--- config.mk ---
export PLATFORM = ihp-sg13g2
export DESIGN_NAME = dist_batch_ctrl
export DESIGN_NICKNAME = d
export VERILOG_FILES = /design/src/rtl/dist_batch_ctrl.sv
export SDC_FILE = /design/constraint.sdc
export NUM_CORES = 2
export LEC_CHECK = 0
export BUFFER_PORTS_ARGS = -buffer_cell sg13g2_buf_2
export CORE_MARGIN = 17
export CORE_UTILIZATION = 43
export CTS_CLUSTER_DIAMETER = 80
export DETAILED_ROUTE_END_ITERATION = 8
export GPL_TIMING_DRIVEN = 0
export PLACE_DENSITY = 0.55
export SYNTH_ARGS = -nofsm -noshare
export SYNTH_HDL_FRONTEND = slang
export SYNTH_SLANG_ARGS = --single-unit
--- constraint.sdc ---
create_clock -name clk -period 20.7 [get_ports clk]
set_input_delay 2.07 -clock clk [delete_from_list [all_inputs] [get_ports clk]]
set_output_delay 2.07 -clock clk [all_outputs]
set_load 0.1 [all_outputs]
--- src/rtl/dist_batch_ctrl.sv ---
// Streams each reference vector against the query, emits one distance per vector and tracks the batch minimum.
// First DIST_VALID VECWIDTH+1 cycles after START; a stalled DIST_READY holds the result and freezes addresses.
module dist_batch_ctrl #(
    parameter int VARWIDTH = 32,
    parameter int VECWIDTH = 10,
    parameter int NUMVEC   = 16,
    parameter int ACCWIDTH = 2*VARWIDTH + $clog2(VECWIDTH) + 1,
    localparam int QAW = (VECWIDTH > 1) ? $clog2(VECWIDTH) : 1,
    localparam int IW  = (NUMVEC > 1) ? $clog2(NUMVEC) : 1,
    localparam int RAW = (NUMVEC*VECWIDTH > 1) ? $clog2(NUMVEC*VECWIDTH) : 1
) (
    input  logic                clk,
    input  logic                RST,
    input  logic                START,
    input  logic                MODE,
    output logic [QAW-1:0]      QRY_ADDR,
    input  logic [VARWIDTH-1:0] QRY_DATA,
    output logic [RAW-1:0]      REF_ADDR,
    input  logic [VARWIDTH-1:0] REF_DATA,
    output logic [ACCWIDTH-1:0] DIST,
    output logic [IW-1:0]       DIST_IDX,
    output logic                DIST_VALID,
    input  logic                DIST_READY,
    output logic [ACCWIDTH-1:0] MIN_DIST,
    output logic [IW-1:0]       MIN_IDX,
    output logic                BUSY,
    output logic                DONE
);

    localparam logic [2:0] S_IDLE   = 3'd0;
    localparam logic [2:0] S_FETCH  = 3'd1;
    localparam logic [2:0] S_DRAIN  = 3'd2;
    localparam logic [2:0] S_EMIT   = 3'd3;
    localparam logic [2:0] S_FINISH = 3'd4;

    localparam logic [QAW-1:0] ELEM_LAST = QAW'(VECWIDTH - 1);
    localparam logic [IW-1:0]  VEC_LAST  = IW'(NUMVEC - 1);
    localparam logic [RAW-1:0] VW_R      = RAW'(VECWIDTH);

    logic [2:0]          state_q, state_d;
    logic [IW-1:0]       vec_q, vec_d;
    logic [QAW-1:0]      elem_q, elem_d;
    logic [ACCWIDTH-1:0] acc_q, acc_d;
    logic                mode_q, mode_d;
    logic [ACCWIDTH-1:0] min_dist_q, min_dist_d;
    logic [IW-1:0]       min_idx_q, min_idx_d;

    logic [VARWIDTH-1:0]   diff;
    logic [2*VARWIDTH-1:0] sq;
    logic [ACCWIDTH-1:0]   term;
    logic                  acc_en;

    assign diff = (QRY_DATA >= REF_DATA) ? (QRY_DATA - REF_DATA) : (REF_DATA - QRY_DATA);
    assign sq   = {{VARWIDTH{1'b0}}, diff} * {{VARWIDTH{1'b0}}, diff};
    assign term = mode_q ? ACCWIDTH'(diff) : ACCWIDTH'(sq);

    // Memory data lags the address by one cycle, so the first FETCH cycle of a vector has nothing to add yet.
    assign acc_en = ((state_q == S_FETCH) && (elem_q != '0)) || (state_q == S_DRAIN);

    always_comb begin
        state_d    = state_q;
        vec_d      = vec_q;
        elem_d     = elem_q;
        acc_d      = acc_q;
        mode_d     = mode_q;
        min_dist_d = min_dist_q;
        min_idx_d  = min_idx_q;
        if (acc_en) begin
            acc_d = acc_q + term;
        end
        case (state_q)
            S_IDLE: begin
                if (START) begin
                    state_d    = S_FETCH;
                    mode_d     = MODE;
                    vec_d      = '0;
                    elem_d     = '0;
                    acc_d      = '0;
                    min_dist_d = '1;
                    min_idx_d  = '0;
                end
            end
            S_FETCH: begin
                if (elem_q == ELEM_LAST) begin
                    state_d = S_DRAIN;
                end else begin
                    elem_d = elem_q + QAW'(1);
                end
            end
            S_DRAIN: state_d = S_EMIT;
            S_EMIT: begin
                if (DIST_READY) begin
                    // Strict compare so an equal later distance keeps the lower index.
                    if (acc_q < min_dist_q) begin
                        min_dist_d = acc_q;
                        min_idx_d  = vec_q;
                    end
                    if (vec_q != VEC_LAST) begin
                        vec_d   = vec_q + IW'(1);
                        elem_d  = '0;
                        acc_d   = '0;
                        state_d = S_FETCH;
                    end else begin
                        state_d = S_FINISH;
                    end
                end
            end
            S_FINISH: state_d = S_IDLE;
            default:  state_d = S_IDLE;
        endcase
    end

    always_ff @(posedge clk or posedge RST) begin
        if (RST) begin
            state_q    <= S_IDLE;
            vec_q      <= '0;
            elem_q     <= '0;
            acc_q      <= '0;
            mode_q     <= 1'b0;
            min_dist_q <= '0;
            min_idx_q  <= '0;
        end else begin
            state_q    <= state_d;
            vec_q      <= vec_d;
            elem_q     <= elem_d;
            acc_q      <= acc_d;
            mode_q     <= mode_d;
            min_dist_q <= min_dist_d;
            min_idx_q  <= min_idx_d;
        end
    end

    // elem stops at the last element, so addresses stay frozen through DRAIN and a stalled EMIT.
    assign QRY_ADDR   = elem_q;
    assign REF_ADDR   = RAW'(vec_q) * VW_R + RAW'(elem_q);
    assign DIST       = acc_q;
    assign DIST_IDX   = vec_q;
    assign DIST_VALID = (state_q == S_EMIT);
    assign MIN_DIST   = min_dist_q;
    assign MIN_IDX    = min_idx_q;
    assign BUSY       = (state_q != S_IDLE);
    assign DONE       = (state_q == S_FINISH);

endmodule

==> results.tsv <==
stage	metric	value	unit
synthesis	simple-gate area share of the yosys netlist	30.48	%
cts	CTS Root Cell	buf_16	
floorplanning	initial core utilization	43.43	%
grt	overall routing resource usage	17.02	%
cts	Clock Latency Late Sink	300	ps
sta	Max transition margin	64.42	%
sta	Pins Over Slew Limit	0	
layout	# fillers	19090	
sta	f_max	0.06295	GHz
sta	RSZ-0062 raised after global routing	false	
critical_path	WP data required	20880	ps
place	port bufs	168	
synthesis	Yosys top cell by area	xnor2_1	
synthesis	Mapped Area	126200	um^2
grt	antenna violations before repair	3	
drt	Metal4 WL	62.48	mm
drt	vias per cell	6.911	
place	routability congestion estimate	0.6054	
drt	top routing layer in use	Metal5	
drt	post-route DRC violation count	0	
drt	antenna viol nets, final	0	
floorplanning	Rows	142	
place	dpl hpwl	397.4	mm
floorplanning	Top Ports	230	
synthesis	post-synth top area share	16.15	%
critical_path	Worst EP arrival	16060	ps
drt	drt first pass iters	6	
sta	final setup fails	0	
floorplanning	die area	331500	um^2
synthesis	Area contributors post-synth	xnor2_1, o21ai_1, nor2_1	
drt	routed wl Metal3	190.2	mm
layout	sequential cell area	7544	um^2
floorplanning	Core ar.	290600	um^2
drt	Iteration-0 DRC Markers	8339	
sta	max-fanout violation count	1	
grt	GRT Residual Overflow	0	
floorplanning	tap cells	0	
cts	postcts setup bufs	0	
hold_path	Min-Delay Path Class	flip-flop to flip-flop	
drt	WL/cell	36.35	um
place	Placed Cells	12540	
synthesis	Yosys cell types	42	
sta	worst-margin pin slew	892.2	ps
critical_path	CP peak stage delay	540	ps
run	max_cap viols	0	
synthesis	post-synthesis sequential area ratio	5.978	%
cts	Clk pin slew, worst setup/hold paths	20	ps
floorplanning	Die Y	575.8	um
cts	CTS Hold Bufs	0	
synthesis	Syn Inst Count	11860	
cts	CTS resizes	0	
critical_path	nature of the critical path endpoint	flip-flop	
outcome	failing checks	fanout limit	
layout	fraction of layout cells with a size suffix above 1	8.423	%
critical_path	slowest library cell on the worst path	o21ai_1	
cts	clock sinks	154	
sta	Final Hold Fails	0	
grt	vias in the first global route	80340	
layout	Area Growth Syn to Fin	5.945	%
layout	Non-Filler Instances	12600	
critical_path	cell mode on critical path	buf_1	
outcome	run status	finished, violations left	
sta	setup_tns	0	ps
layout	footprint of the multi-input gates	99450	um^2
synthesis	multiplexer share of the synthesized area	2.364	%
drt	Vias	87060	
drt	DRT Wirelength	457.9	mm
sta	Tmin final	15890	ps
critical_path	startpoint class of the critical path	input pin	
critical_path	worst-path maximum fanout	8	
synthesis	Synth Register Bits	154	
sta	final period utilization	76.74	%
grt	largest net degree at the start of global routing	17	
synthesis	yosys warns	1	
synthesis	share of the synthesized area in compound gates (AO/OA/AOI/OAI)	24.23	%
cts	H-tree Lvls	5	
cts	Num CTS Buffers	49	
grt	first-pass GRT wire length	639.1	mm
synthesis	XOR/XNOR Fraction of Synth Area	21.73	%
synthesis	ys flop type	dfrbpq_1	
cts	Max clock buf depth	3	
cts	CTS tree	done	
layout	Final #Nets	12660	
floorplanning	Die Wd	575.8	um
synthesis	syn_nets	11930	
critical_path	CP Class	input pin to flip-flop	
layout	Antenna diodes	0	
drt	Metal2 Wirelength	193.9	mm
synthesis	main combinational cell family by area after synthesis	simple AND/OR/NAND/NOR gates	
sta	clk_skew	14.66	ps
synthesis	syn_area_per_cell	10.64	um^2
==> per-stage QoR <==
step	util [%]	area, um^2	hold WS (ps)	setup WS, ps
detailed placement	45.23	131500	283.1	4703
floorplan	-	126200	385.5	9920
CTS	46.01	133700	288.8	4978
global route	46.01	133700	305.3	3918
finish	46.01	133700	284.5	4815
global placement	43.95	127700	274.2	6924
==> critical path: cells and delay by family <==
| family | cells | cell delay, ps |
|---|---|---|
| buffers and inverters | 29 | 5160 |
| XOR/XNOR | 13 | 2230 |
| AO/OA/AOI/OAI | 27 | 3990 |
| multiplexers | 1 | 250 |
| AND/OR/NAND/NOR | 17 | 2260 |
==> registers in the layout (all words and copies together) (netlist names) <==
register  flops
DIST         69
DIST_IDX      4
MIN_DIST     69
MIN_IDX       4
QRY_ADDR      4
mode_q        1
state_q       3
==> synthesized netlist by cell type (all sizes together), types with 154 or more instances <==
cell and instances:
a221oi 246, dfrbpq 154, and2 219, buf 1707, nand4 157, a21o 317, a21oi 1001, or2 163
nand3 361, nand2 1229, inv 391, nor3 233, o21ai 1181, a22oi 281, nor2 1355, xor2 485
nand2b 287, mux2 160, xnor2 1404
==> worst paths after layout <==
kind / slack, ps / end / cells past startpoint / from
worst max-delay path: 4810 / DIST[65] / 87 / QRY_DATA[21]
worst min-delay path: 280 / MIN_IDX[0] / 2 / MIN_IDX[0]
worst max register to register: 12200 / DIST[65] / 67 / mode_q
worst min register to register: 280 / MIN_IDX[0] / 2 / MIN_IDX[0]
max in group asynchronous: 17580 / MIN_DIST[29] / 6 / RST
min in group asynchronous: 2260 / DIST[26] / 3 / RST
==> area by class of cell <==
type | count | share of cell area, %
inverter | 391 | 1.597
sequential | 154 | 5.642
clock inverter | 6 | 0.02442
clock buffer | 49 | 1.662
timing repair buffer | 681 | 3.924
multi-input combinational | 9609 | 74.37
buffer | 1707 | 12.78
==> layer usage <==
metal / vias up / track usage [%]
Metal2: 40100 / 37.28
Metal4: 708 / 4.749
Metal5: - / 1.028
Metal1: 40830 / -
Metal3: 5429 / 26.31
==> cells in the final DEF (no fill, tap or decap), types with 83 or more instances in the layout <==
cell and n:
a21o_1 314, a21oi_1 977, a221oi_1 246, a22oi_1 281
and2_1 219, buf_1 1478, buf_2 560, buf_4 215
buf_8 125, dfrbpq_1 154, inv_1 393, mux2_1 158
nand2_1 1209, nand2b_1 285, nand3_1 361, nand4_1 157
nor2_1 1338, nor2b_1 131, nor3_1 230, nor4_1 83
o21ai_1 1181, or2_1 163, or3_1 84, xnor2_1 1404
xor2_1 485
==> logic make-up (layout without fill, tap and decap cells) <==
kind of cell	Yosys count	after routing
buffers and inverters	2098	2834
AOI/OAI and AO/OA	3026	3026
muxes	162	162
and+or+nand+nor	4532	4532
DFF	154	154
xor gates and xnor gates	1889	1889
Power is not shown: default switching activity piles up to over one toggle a cycle in this logic, so the estimate is an artifact.
